**src/rtl/proj_sketch_reader.sv**
```systemverilog
// Sketch reader: snapshots the sorter's smallest-index vector on frame done, clears the
// sorter, then streams the first min(count, K) indices out over valid/ready.
package proj_pkg;
  localparam int unsigned HASHER_EXTENDER_INDICES_COUNT = 4;
endpackage

module proj_sketch_reader #(
  parameter int unsigned INDICES_COUNT = proj_pkg::HASHER_EXTENDER_INDICES_COUNT,
  parameter int unsigned INDEX_W       = 8,
  parameter int unsigned COUNT_W       = 16,
  localparam int unsigned SLOT_W       = $clog2(INDICES_COUNT)
) (
  input  logic                                    in_clk,
  input  logic                                    in_rst,
  input  logic [INDICES_COUNT-1:0][INDEX_W-1:0]   in_smallest_idx,
  input  logic [COUNT_W-1:0]                      in_item_count,
  input  logic                                    in_frame_done,
  output logic                                    out_sorter_clear,
  output logic                                    out_valid,
  input  logic                                    in_ready,
  output logic [INDEX_W-1:0]                      out_idx,
  output logic [SLOT_W-1:0]                       out_slot,
  output logic                                    out_last,
  output logic                                    out_busy,
  output logic                                    out_frame_empty,
  output logic                                    out_frame_drop
);

  typedef enum logic [0:0] {StIdle, StSend} state_e;

  localparam logic [COUNT_W-1:0] CountMax = COUNT_W'(INDICES_COUNT);
  localparam logic [SLOT_W:0]    NMax     = (SLOT_W+1)'(INDICES_COUNT);
  localparam logic [SLOT_W:0]    NOne     = (SLOT_W+1)'(1);
  localparam logic [SLOT_W-1:0]  SlotOne  = SLOT_W'(1);

  state_e                                state_q, state_d;
  logic [INDICES_COUNT-1:0][INDEX_W-1:0] snap_q, snap_d;
  logic [SLOT_W:0]                       cnt_q, cnt_d;
  logic [SLOT_W-1:0]                     slot_q, slot_d;
  logic [INDEX_W-1:0]                    idx_q, idx_d;
  logic                                  valid_q, valid_d;
  logic                                  last_q, last_d;
  logic                                  clear_q, clear_d;
  logic                                  empty_q, empty_d;
  logic                                  drop_q, drop_d;

  logic              fire, last_fire, accept;
  logic [SLOT_W:0]   n_in;
  logic [SLOT_W-1:0] slot_nxt;

  assign fire      = valid_q & in_ready;
  assign last_fire = fire & last_q;
  // A new frame may land on the same edge as the previous frame's final beat.
  assign accept    = in_frame_done & ((state_q == StIdle) | last_fire);
  assign n_in      = (in_item_count >= CountMax) ? NMax : in_item_count[SLOT_W:0];
  assign slot_nxt  = slot_q + SlotOne;

  always_comb begin
    state_d = state_q;
    snap_d  = snap_q;
    cnt_d   = cnt_q;
    slot_d  = slot_q;
    idx_d   = idx_q;
    valid_d = valid_q;
    last_d  = last_q;
    clear_d = accept;
    empty_d = 1'b0;
    drop_d  = in_frame_done & (state_q == StSend) & ~last_fire;

    if (accept) begin
      snap_d = in_smallest_idx;
      cnt_d  = n_in;
      slot_d = '0;
      if (n_in != '0) begin
        state_d = StSend;
        valid_d = 1'b1;
        idx_d   = in_smallest_idx[0];
        last_d  = (n_in == NOne);
      end else begin
        state_d = StIdle;
        valid_d = 1'b0;
        last_d  = 1'b0;
        empty_d = 1'b1;
      end
    end else if (last_fire) begin
      state_d = StIdle;
      valid_d = 1'b0;
      last_d  = 1'b0;
    end else if (fire) begin
      slot_d = slot_nxt;
      idx_d  = snap_q[slot_nxt];
      last_d = ({1'b0, slot_nxt} == (cnt_q - NOne));
    end
  end

  always_ff @(posedge in_clk) begin
    if (in_rst) begin
      state_q <= StIdle;
      snap_q  <= '0;
      cnt_q   <= '0;
      slot_q  <= '0;
      idx_q   <= '0;
      valid_q <= 1'b0;
      last_q  <= 1'b0;
      clear_q <= 1'b0;
      empty_q <= 1'b0;
      drop_q  <= 1'b0;
    end else begin
      state_q <= state_d;
      snap_q  <= snap_d;
      cnt_q   <= cnt_d;
      slot_q  <= slot_d;
      idx_q   <= idx_d;
      valid_q <= valid_d;
      last_q  <= last_d;
      clear_q <= clear_d;
      empty_q <= empty_d;
      drop_q  <= drop_d;
    end
  end

  assign out_valid        = valid_q;
  assign out_idx          = idx_q;
  assign out_slot         = slot_q;
  assign out_last         = last_q;
  assign out_busy         = (state_q == StSend);
  assign out_sorter_clear = clear_q;
  assign out_frame_empty  = empty_q;
  assign out_frame_drop   = drop_q;

endmodule
```
**config.mk**
```make
export PLATFORM = asap7
export DESIGN_NAME = proj_sketch_reader
export DESIGN_NICKNAME = d
export VERILOG_FILES = /design/src/rtl/proj_sketch_reader.sv
export SDC_FILE = /design/constraint.sdc
export NUM_CORES = 1
export LEC_CHECK = 0
export BUFFER_PORTS_ARGS = -buffer_cell BUFx2_ASAP7_75t_R
export CORE_MARGIN = 1.2
export CORE_UTILIZATION = 59
export CORNER = TC
export DETAILED_ROUTE_END_ITERATION = 7
export GPL_TIMING_DRIVEN = 1
export PLACE_DENSITY_LB_ADDON = 0.2
export SYNTH_ARGS = -nofsm -noshare
export SYNTH_HDL_FRONTEND = slang
export SYNTH_SLANG_ARGS = --single-unit
```
**constraint.sdc**
```tcl
# times in ps, capacitances in fF
create_clock -name in_clk -period 650 [get_ports in_clk]
set_clock_uncertainty 20 [all_clocks]
set_input_delay 130 -clock in_clk [delete_from_list [all_inputs] [get_ports in_clk]]
set_output_delay 130 -clock in_clk [all_outputs]
set_load 0.5 [all_outputs]
```
## Yosys cells after proc, flatten, opt, wreduce, memory -nomap -nowiden

Index checks and enable logic that the tools add are counted.
W data, S select, Z words.

- Bits of input ports: 52
- Logic and storage cells: 52
- Register bits: 50

- Add/subtract/negate cells: 2
- Muxes and demuxes: 15
- Bitwise operators: 9
- Reductions and logical operators: 8
- $lt $le $gt $ge: 2
- Equal/unequal tests: 4

Operator list:

| operator | number |
|---|---|
| $mux W8 | 5 |
| $bmux W8 S2 | 1 |
| $ge A16 B3 Y1 const B | 1 |
| $mux W1 | 8 |
| $reduce_bool A3 Y1 | 2 |
| $and A1 B1 Y1 | 5 |
| $reduce_bool A2 Y1 | 2 |
| $reduce_or A2 Y1 | 2 |
| $eq A2 B3 Y1 | 1 |
| $eq A3 B1 Y1 const B | 1 |
| $lt A2 B3 Y1 const B | 1 |
| $mux W3 | 1 |
| $not A1 Y1 | 3 |
| $reduce_and A3 Y1 | 1 |
| $sub A3 B1 Y3 const B | 1 |
| $add A2 B1 Y2 const B | 1 |
| $ne A2 B1 Y1 const B | 1 |
| $ne A2 B2 Y1 const B | 1 |
| $reduce_and A2 Y1 | 1 |
| $or A1 B1 Y1 | 1 |

## Depth between registers and ports, before layout

Gate-level depths: netlist (run 1).

- Depth in word-level cells: 6
- Gate-level depth with buffers: 7
- Depth with buffers taken out: 5

## Worst setup path before layout (run 1)

No wires, ideal clock.

- Path type: input port to flip-flop
- From: input port in_item_count[14]
- To: register idx_q[7], in the netlist out_idx[7]
- Setup time: 5.7 ps
- Setup slack: 278.7 ps
- Data arrival time: 345.6 ps
- Stages: 7
- Cells stage by stage: OR4x1 -> OR4x1 -> OA211x2 -> BUFx6f -> BUFx12f -> OA221x2 -> OA21x2

- Word-level cells in the longest chain between the ends: 5

Ends and longest elaborated chain:

| what | line | RTL |
|---|---|---|
| from (decl) | 16 | `input logic [COUNT_W-1:0] in_item_count,` |
| $ge A16 B3 Y1 | 55 | `assign n_in = (in_item_count >= CountMax) ? NMax : in_item_count[SLOT_W:0];` |
| $mux W3 | 55 |  |
| $reduce_bool A3 Y1 | 74 | `if (n_in != '0) begin` |
| $ne A2 B1 Y1 (no line) | - |  |
| $reduce_and A3 Y1 (no line) | - |  |
| to (signal assigned) | 113 | `idx_q <= idx_d;` |
| to (decl) | 40 | `logic [INDEX_W-1:0] idx_q, idx_d;` |

Every way passes these cells.
A chain may end at the register's enable or synchronous reset.

## Worst setup path in the final report (run 1)

- From: register slot_q[1], in the netlist out_slot[1]
- To: output port out_slot[1]

RTL lines:

| what | line | RTL |
|---|---|---|
| from (decl) | 39 | `logic [SLOT_W-1:0] slot_q, slot_d;` |
| from (signal assigned) | 112 | `slot_q <= slot_d;` |
| to (decl) | 22 | `output logic [SLOT_W-1:0] out_slot,` |

No word-level cell between the ends.

==> results of run 1 <==
==> power groups by stage <==
stage	logic (W)	clock network (W)	registers, W
4_1_cts	0.0000457	0.0000379	0.000106
3_3_place_gp	0.0000451	0	0.000110
6_report	0.0000457	0.0000376	0.000106
5_1_grt	0.0000480	0.0000398	0.000106
3_5_place_dp	0.0000455	0	0.000110
2_1_floorplan	0.0000377	0	0.000109
==> cells by family after synthesis <==
kind of cell           after synthesis  synth area share [%]
AO/OA/AOI/OAI                       95                  31.7
AND/OR/NAND/NOR                     71                  18.8
buffers and inverters               57                  9.72
flip-flops                          50                  39.4
XOR/XNOR                             1                 0.433
==> critical path, delay by kind of cell (launching register included) <==
kind	cells	cell delay (ps)
flip-flops	1	149
buffers and inverters	2	107
==> path summary, 6_finish.rpt <==
| kind | slack, ps | to | start | depth (start not counted) |
|---|---|---|---|---|
| max | 181 | out_slot[1] | out_slot[1]$_SDFFE_PP0P_ | 2 |
| min | 55 | out_idx[4]$_SDFFE_PP0P_ | out_idx[4]$_SDFFE_PP0P_ | 2 |
| max reg2reg | 256 | out_idx[3]$_SDFFE_PP0P_ | out_last$_SDFFE_PP0P_ | 6 |
| min reg2reg | 55 | out_idx[4]$_SDFFE_PP0P_ | out_idx[4]$_SDFFE_PP0P_ | 2 |
==> area by class of cell <==
cell class                 instances  area (µm²)
tap                               56        1.63
clock buffer                       7       0.510
sequential                        50        14.6
inverter                          31        1.37
multi-input combinational        167        18.9
timing repair buffer              69        5.18
fill                             329        17.1
==> cells in the mapped netlist <==
cell,count
AO21x2,1
AO21x1,14
OA31x2,1
XNOR2x2,1
OR3x1,1
OR5x1,1
INVx1,30
INVx2,1
NOR3x1,8
BUFx6f,2
OR4x1,5
AND3x1,6
DFFHQNx1,50
AND5x1,1
OA221x2,8
BUFx12f,1
BUFx2,23
AND2x2,8
NAND2x1,36
AND4x1,2
AO221x1,8
OR2x2,2
OA21x2,12
NOR2x1,1
AOI21x1,8
OA211x2,43
==> sequential cells by signal, indices dropped and copies added, names as in the netlist <==
register and count:
out_valid 1, out_idx 8, cnt_q 3, out_slot 2, snap_q 32, out_frame_empty 1
out_last 1, out_sorter_clear 1, out_frame_drop 1
==> per-stage QoR <==
stage	instance area (µm²)	total power [W]	setup WS [ps]	hold slack, ps	std cells
2_1_floorplan	37.0	0.000147	279	53.7	274
3_3_place_gp	41.6	0.000155	195	55.5	373
3_5_place_dp	41.6	0.000155	191	55.9	373
4_1_cts	42.1	0.000189	181	54.7	380
5_1_grt	42.1	0.000194	167	56.7	380
6_report	42.1	0.000189	181	54.6	380
==> metal layers <==
metal | routed length, µm | share of wire [%]
M7 | 0 | 0
M6 | 0 | 0
M5 | 50 | 7.3
M4 | 68 | 9.9
M3 | 310 | 45
M2 | 254 | 37
==> results.toml, run 1 <==
[outcome]
outcome = "complete, no violations"

[sta]
hold_viol_final = 0
rsz0062_at_grt = "false"
worstMarginPinSlew_ps = 227
timing.fmax_ghz = 2.13
tns_ps = 0
finalCriticalPeriod_ps = 469
fin_crit_sh_pct = 72.2
timing.slew.headroom_pct = 29.1
setup_viol = 0
slew_viol_final = 0

[routing]
initialDrtViolationCount = 82
drtPass1Iterations = 4
drc = 0
wire_per_inst_um = 1.80
num_vias = 2687
final_antenna_net_count = 0
drt_wl_total_um = 684
via_per_inst = 7.07

[synthesis]
yosys.area.top_type = "DFFHQNx1"
synth_top_cell_area_share_pct = 39.4
synth_top_cells_by_area = "DFFHQNx1 39%, OA211x2 14%, NAND2x1 8.5%"
synth_cell_type_count = 26
synth-seq-area-share_pct = 39.4
syn-num-nets = 326
netlist_instances = 274
yosysWarnings = 1
synth_area_um2 = 37.0
syn_area_per_cell_um2 = 0.135
synth-seq-cells = 50

[power_and_ir_drop]
combPwrFrac_pct = 24.2
ir_worst_vdd_mv = 1.22
p_sw_w = 0.0000530
p_sw_share_pct = 28.0
cellLeakagePower_nw = 33.6
p_seq_share_pct = 56.0
pwr_density_cell_nw_per_um2 = 4490
power_frac_clock_pct = 19.9
intPower_w = 0.000136

[setup_path]
critPathRequiredTime_ps = 500
cp_cell_sequence = "INVx2, BUFx2"
worstPathArrival_ps = 319
crit_type = "flip-flop to output port"
crit_fanout = 29
cp_slowest_cell = "DFFHQNx1"
critPathCaptureType = "output port"
crit_path_start_kind = "flip-flop"
slowest_delay_ps = 149

[placement]
port_buffers = 67
place_congestion = 0.528
dp_hpwl_um = 494

[global_route]
m4_usage_pct = 2.75
m2_usage_pct = 17.0
grt_max_degree = 57
m3_usage_pct = 13.9
gr-total-overflow = 0
first_global_vias = 2437
top_usage_layer = "M2"
grt_usage_pct = 7.69
grt_pass1_wl_um = 1100

[clock_tree]
post-cts-setup-buffers = 0
postCtsResizedCells = 0
cts_buffers = 5
cts_tree = "built"
hold_buffers = 0
clk_latency_ps = 56
cts.sinks = 50
root_buffer = "BUFx2"
clock_path_buffers = 2
cts_max_level = 2
clk_pin_slew_worst_paths_ps = 42

[floorplanning]
chipWidth_um = 10.3
rows = 28
die_area_um2 = 107
start_util_pct = 62.6
core_um2 = 59.2
die_h_um = 10.3
pin_count = 68

[finish]
nNetsFinal = 376
layout_commonest_cell = "BUFx2"
area_delta_synth_final_pct = 13.7
layout_common_cells = "74 x BUFx2, 50 x DFFHQNx1, 43 x OA211x2, 36 x NAND2x1, 30 x INVx1"
antenna_cells = 0
layout-drive-gt1-share_pct = 47.2
final_util_pct = 71.2

[hold_path]
hp-class = "flip-flop to flip-flop"

[flow_run]
maxCapViolCount = 0
(Power assumes the default switching activity.)
==> run 2, diff against run 1 <==
- CORE_UTILIZATION: 59 -> 55
- clock period: 650 -> 460 ps (I/O delays scaled with it)
==> results.toml, run 2 (synthesis gave the netlist of run 1 again) <==
[power_and_ir_drop]
pwr_density_cell_nw_per_um2 = 6490
power.total_w = 0.000277
ir_worst_vdd_mv = 1.94
cellLeakagePower_nw = 34.5

[placement]
placed_area_um2 = 42.0
place_congestion = 0.541
dp_cells = 379
port_buffers = 67
dp_hpwl_um = 505

[sta]
timing.slew.headroom_pct = 65.6
finalCriticalPeriod_ps = 357
worstMarginPinSlew_ps = 110
rsz0062_at_grt = "false"
setup_viol = 0
fin_crit_sh_pct = 77.6
tns_ps = 0
slew_viol_final = 0
timing.fmax_ghz = 2.80
hold_viol_final = 0

[finish]
layout-drive-gt1-share_pct = 48.0
layout_common_cells = "72 x BUFx2, 50 x DFFHQNx1, 43 x OA211x2, 36 x NAND2x1, 30 x INVx1"
final_cells = 387
area_delta_synth_final_pct = 15.4
largest-register = "snap_q"
multi_input_area_um2 = 18.9
nNetsFinal = 380
fill_cells = 351
fin_area_um2 = 42.7
antenna_cells = 0
largest_reg_flops = 32
seqCellArea_um2 = 14.6
layout_commonest_cell = "BUFx2"

[global_route]
grt_pass1_wl_um = 1130
first_global_vias = 2469
grt_max_degree = 49
gr-total-overflow = 0
grt_usage_pct = 7.71

[setup_path]
r2r_cells = 6
critPathCaptureType = "output port"
crit_path_start_kind = "flip-flop"
worstPathArrival_ps = 245
rr_endpoint = "snap_q[10]$_SDFFE_PP0P_"
critPathRequiredTime_ps = 348
r2r-start = "out_last$_SDFFE_PP0P_"
crit_type = "flip-flop to output port"
crit_fanout = 29
reg2reg_slack_ps = 114

[routing]
num_vias = 2688
drtPass1Iterations = 3
wire_per_inst_um = 1.81
drc = 0
drt_wl_total_um = 699
initialDrtViolationCount = 49
final_antenna_net_count = 0
via_per_inst = 6.95

[clock_tree]
cts.sinks = 50
cts_tree = "built"
cts_max_level = 2
cts_buffers = 5
hold_buffers = 0
post-cts-setup-buffers = 0
clk_pin_slew_worst_paths_ps = 43
clock_path_buffers = 2
postCtsResizedCells = 0
root_buffer = "BUFx2"
clk_latency_ps = 56

[hold_path]
hp-class = "input pin to flip-flop"
hold_depth = 3
holdCritStartpoint = "in_rst"
min_to = "out_frame_empty$_SDFF_PP0_"

[floorplanning]
die_h_um = 10.6
core_um2 = 63.8
pin_count = 68
start_util_pct = 58.0
rows = 29
chipWidth_um = 10.6
die_area_um2 = 113

[outcome]
outcome = "complete, no violations"

[flow_run]
maxCapViolCount = 0
-- run 2: cell count changes in the layout (fill, tap and decap cells not counted) --
cell,delta
BUFx4f,+3
BUFx2,-2
BUFx10,-1
BUFx6f,+2
BUFx3,+3
-- run 2: power breakdown --
group	leakage, nW	total (W)	switching, W	internal, W
logic	22.4	0.0000654	0.0000294	0.0000360
clock network	0.750	0.0000626	0.0000396	0.0000229
registers	11.3	0.000149	0.00000798	0.000141
-- run 2: critical path, cell delays in order, from the launching register on --
cell and delay, ps:
DFFHQNx1 57, BUFx3 45, INVx2 45, BUFx2 33
-- run 2: cell type report --
type	count	area share, %
Tap cell	58	3.96
Sequential cell	50	34.1
Timing Repair Buffer	73	12.9
Multi-Input combinational cell	167	44.1
Inverter	31	3.21
Clock buffer	8	1.67
-- run 2: routing by layer --
| layer | track usage, % | vias up | routed length, µm |
|---|---|---|---|
| M1 | - | 1078 | - |
| M2 | 18.5 | 1422 | 282 |
| M3 | 12.9 | 146 | 294 |
| M4 | 3.10 | 42 | 71 |
| M5 | 3.59 | 0 | 51 |
| M6 | 0 | 0 | 0 |
| M7 | 0 | - | 0 |
-- run 2: through the flow --
stage | hold slack, ps | util, % | worst slack, ps
3_3_place_gp | 55.6 | 65.8 | 92.9
2_1_floorplan | 53.7 | - | 127
6_report | 34.0 | 67.0 | 103
4_1_cts | 32.8 | 67.0 | 101
5_1_grt | 32.3 | 67.0 | 88.8
3_5_place_dp | 56.0 | 65.8 | 89.8
-- run 2: how the worst max path moves through the flow --
stage / slack [ps] / to / from / cells past startpoint
floorplan: 127 / out_idx[7]$_SDFFE_PP0P_ / in_item_count[14] / 7
global placement: 93 / out_idx[6]$_SDFFE_PP0P_ / in_item_count[14] / 6
detailed placement: 90 / out_idx[2]$_SDFFE_PP0P_ / in_item_count[14] / 6
CTS: 101 / out_slot[0] / out_slot[0]$_SDFFE_PP0P_ / 2
global route: 89 / out_slot[0] / out_slot[0]$_SDFFE_PP0P_ / 2
finish: 103 / out_slot[1] / out_slot[1]$_SDFFE_PP0P_ / 3
==> run 3, diff against run 2 <==
- clock period: 460 -> 330 ps (I/O delays scaled with it)
==> results.toml, run 3 (synthesis gave the netlist of run 1 again) <==
[finish]
seqCellArea_um2 = 14.6
layout_commonest_cell = "BUFx2"
multi_input_area_um2 = 18.9
layout_common_cells = "72 x BUFx2, 49 x DFFHQNx1, 43 x OA211x2, 36 x NAND2x1, 30 x INVx1"
final_cells = 390
area_delta_synth_final_pct = 17.4
fill_cells = 384
antenna_cells = 0
largest-register = "snap_q"
nNetsFinal = 383
largest_reg_flops = 32
layout-drive-gt1-share_pct = 48.8
fin_area_um2 = 43.5

[setup_path]
critPathCaptureType = "output port"
slowest_delay_ps = 73
cp_slowest_cell = "DFFHQNx1"
critPathRequiredTime_ps = 244
crit_fanout = 26
crit_path_start_kind = "flip-flop"
cp_cell_sequence = "BUFx6f, INVx2, BUFx2"
worstPathArrival_ps = 235
crit_type = "flip-flop to output port"
reg2reg_slack_ps = 33

[power_and_ir_drop]
power_frac_clock_pct = 28.7
pwr_density_cell_nw_per_um2 = 9690
p_sw_share_pct = 26.8
ir_worst_vdd_mv = 3.01
p_seq_share_pct = 49.4
combPwrFrac_pct = 21.9
cellLeakagePower_nw = 35.9
intPower_w = 0.000308
p_sw_w = 0.000113

[global_route]
m2_usage_pct = 18.8
grt_max_degree = 70
first_global_vias = 2491
grt_pass1_wl_um = 1130
m4_usage_pct = 3.03
top_usage_layer = "M2"
m3_usage_pct = 12.9
gr-total-overflow = 0
grt_usage_pct = 7.70

[placement]
dp_cells = 382
dp_hpwl_um = 505
port_buffers = 67
placed_area_um2 = 42.4
place_congestion = 0.529

[sta]
timing.fmax_ghz = 3.11
timing.slew.headroom_pct = 64.4
fin_hold_ws_ps = 4.78
fin_crit_sh_pct = 97.4
hold_viol_final = 0
slew_viol_final = 0
worstMarginPinSlew_ps = 114
rsz0062_at_grt = "false"
finalCriticalPeriod_ps = 321
tns_ps = 0
setup_viol = 0

[routing]
via_per_inst = 6.82
wl_m3_um = 295
drtPass1Iterations = 4
wl_m2_um = 297
drt_wl_total_um = 705
final_antenna_net_count = 0
initialDrtViolationCount = 75
drc = 0
wire_per_inst_um = 1.81
num_vias = 2659
wl_m4_um = 65

[floorplanning]
rows = 29
die_area_um2 = 113
die_h_um = 10.6
pin_count = 68
core_um2 = 63.8
chipWidth_um = 10.6
start_util_pct = 58.0

[outcome]
outcome = "complete, no violations"

[clock_tree]
clk_pin_slew_worst_paths_ps = 48
root_buffer = "BUFx2"
cts.sinks = 50
clock_path_buffers = 2
cts_buffers = 5
post-cts-setup-buffers = 0
clk_latency_ps = 59
cts_tree = "built"
cts_max_level = 2

[flow_run]
maxCapViolCount = 0

[hold_path]
hp-class = "input pin to flip-flop"
run 3: power groups by stage:
stage | sequential (W) | combinational [W] | clock, W
floorplan | 0.000214 | 0.0000743 | 0
global placement | 0.000216 | 0.0000914 | 0
detailed placement | 0.000216 | 0.0000920 | 0
CTS | 0.000208 | 0.0000925 | 0.000122
global route | 0.000209 | 0.0000972 | 0.000126
finish | 0.000208 | 0.0000922 | 0.000121
run 3: worst paths after layout:
| check | start | to | cells past startpoint |
|---|---|---|---|
| worst max-delay path | out_slot[1]$_SDFFE_PP0P_ | out_slot[1] | 3 |
| worst min-delay path | in_frame_done | out_sorter_clear$_SDFF_PP0_ | 2 |
| worst max register to register | out_last$_SDFFE_PP0P_ | cnt_q[0]$_SDFFE_PP0P_ | 6 |
| worst min register to register | out_idx[2]$_SDFFE_PP0P_ | out_idx[2]$_SDFFE_PP0P_ | 2 |
run 3: per-layer routing:
layer | vias to the layer above | share of wire (%)
M6 | 0 | 0
M4 | 43 | 9.2
M5 | 0 | 6.4
M3 | 147 | 42
M1 | 1084 | -
M7 | - | 0
M2 | 1385 | 42
run 3: what timing repair did:
item	in CTS	in global routing
endpoints found under the setup margin	0	1
resized for setup	0	1
hold endpoints to repair	0	0
hold buffers	0	0
run 3: worst max-delay path, delay by kind of cell, from the launching register on:
family / cells / cell delay [ps]
buffers and inverters: 3 / 99
flip-flops: 1 / 73
run 3: through the flow:
stage          setup slack, ps  utilization [%]  total power, W
3_3_place_gp              11.4             66.3        0.000308
4_1_cts                   7.62             68.1        0.000422
6_report                  8.64             68.1        0.000421
2_1_floorplan             22.7                -        0.000289
3_5_place_dp              9.32             66.3        0.000308
5_1_grt                  0.742             68.1        0.000433
run 3: layout make-up:
type	instances	area share, %
well taps	58	3.89
inverters	31	3.15
multi-input cells	167	43.4
repair buffers	76	13.4
flip-flops and latches	50	33.6
clock buffers	7	2.31
clock inverters	1	0.235
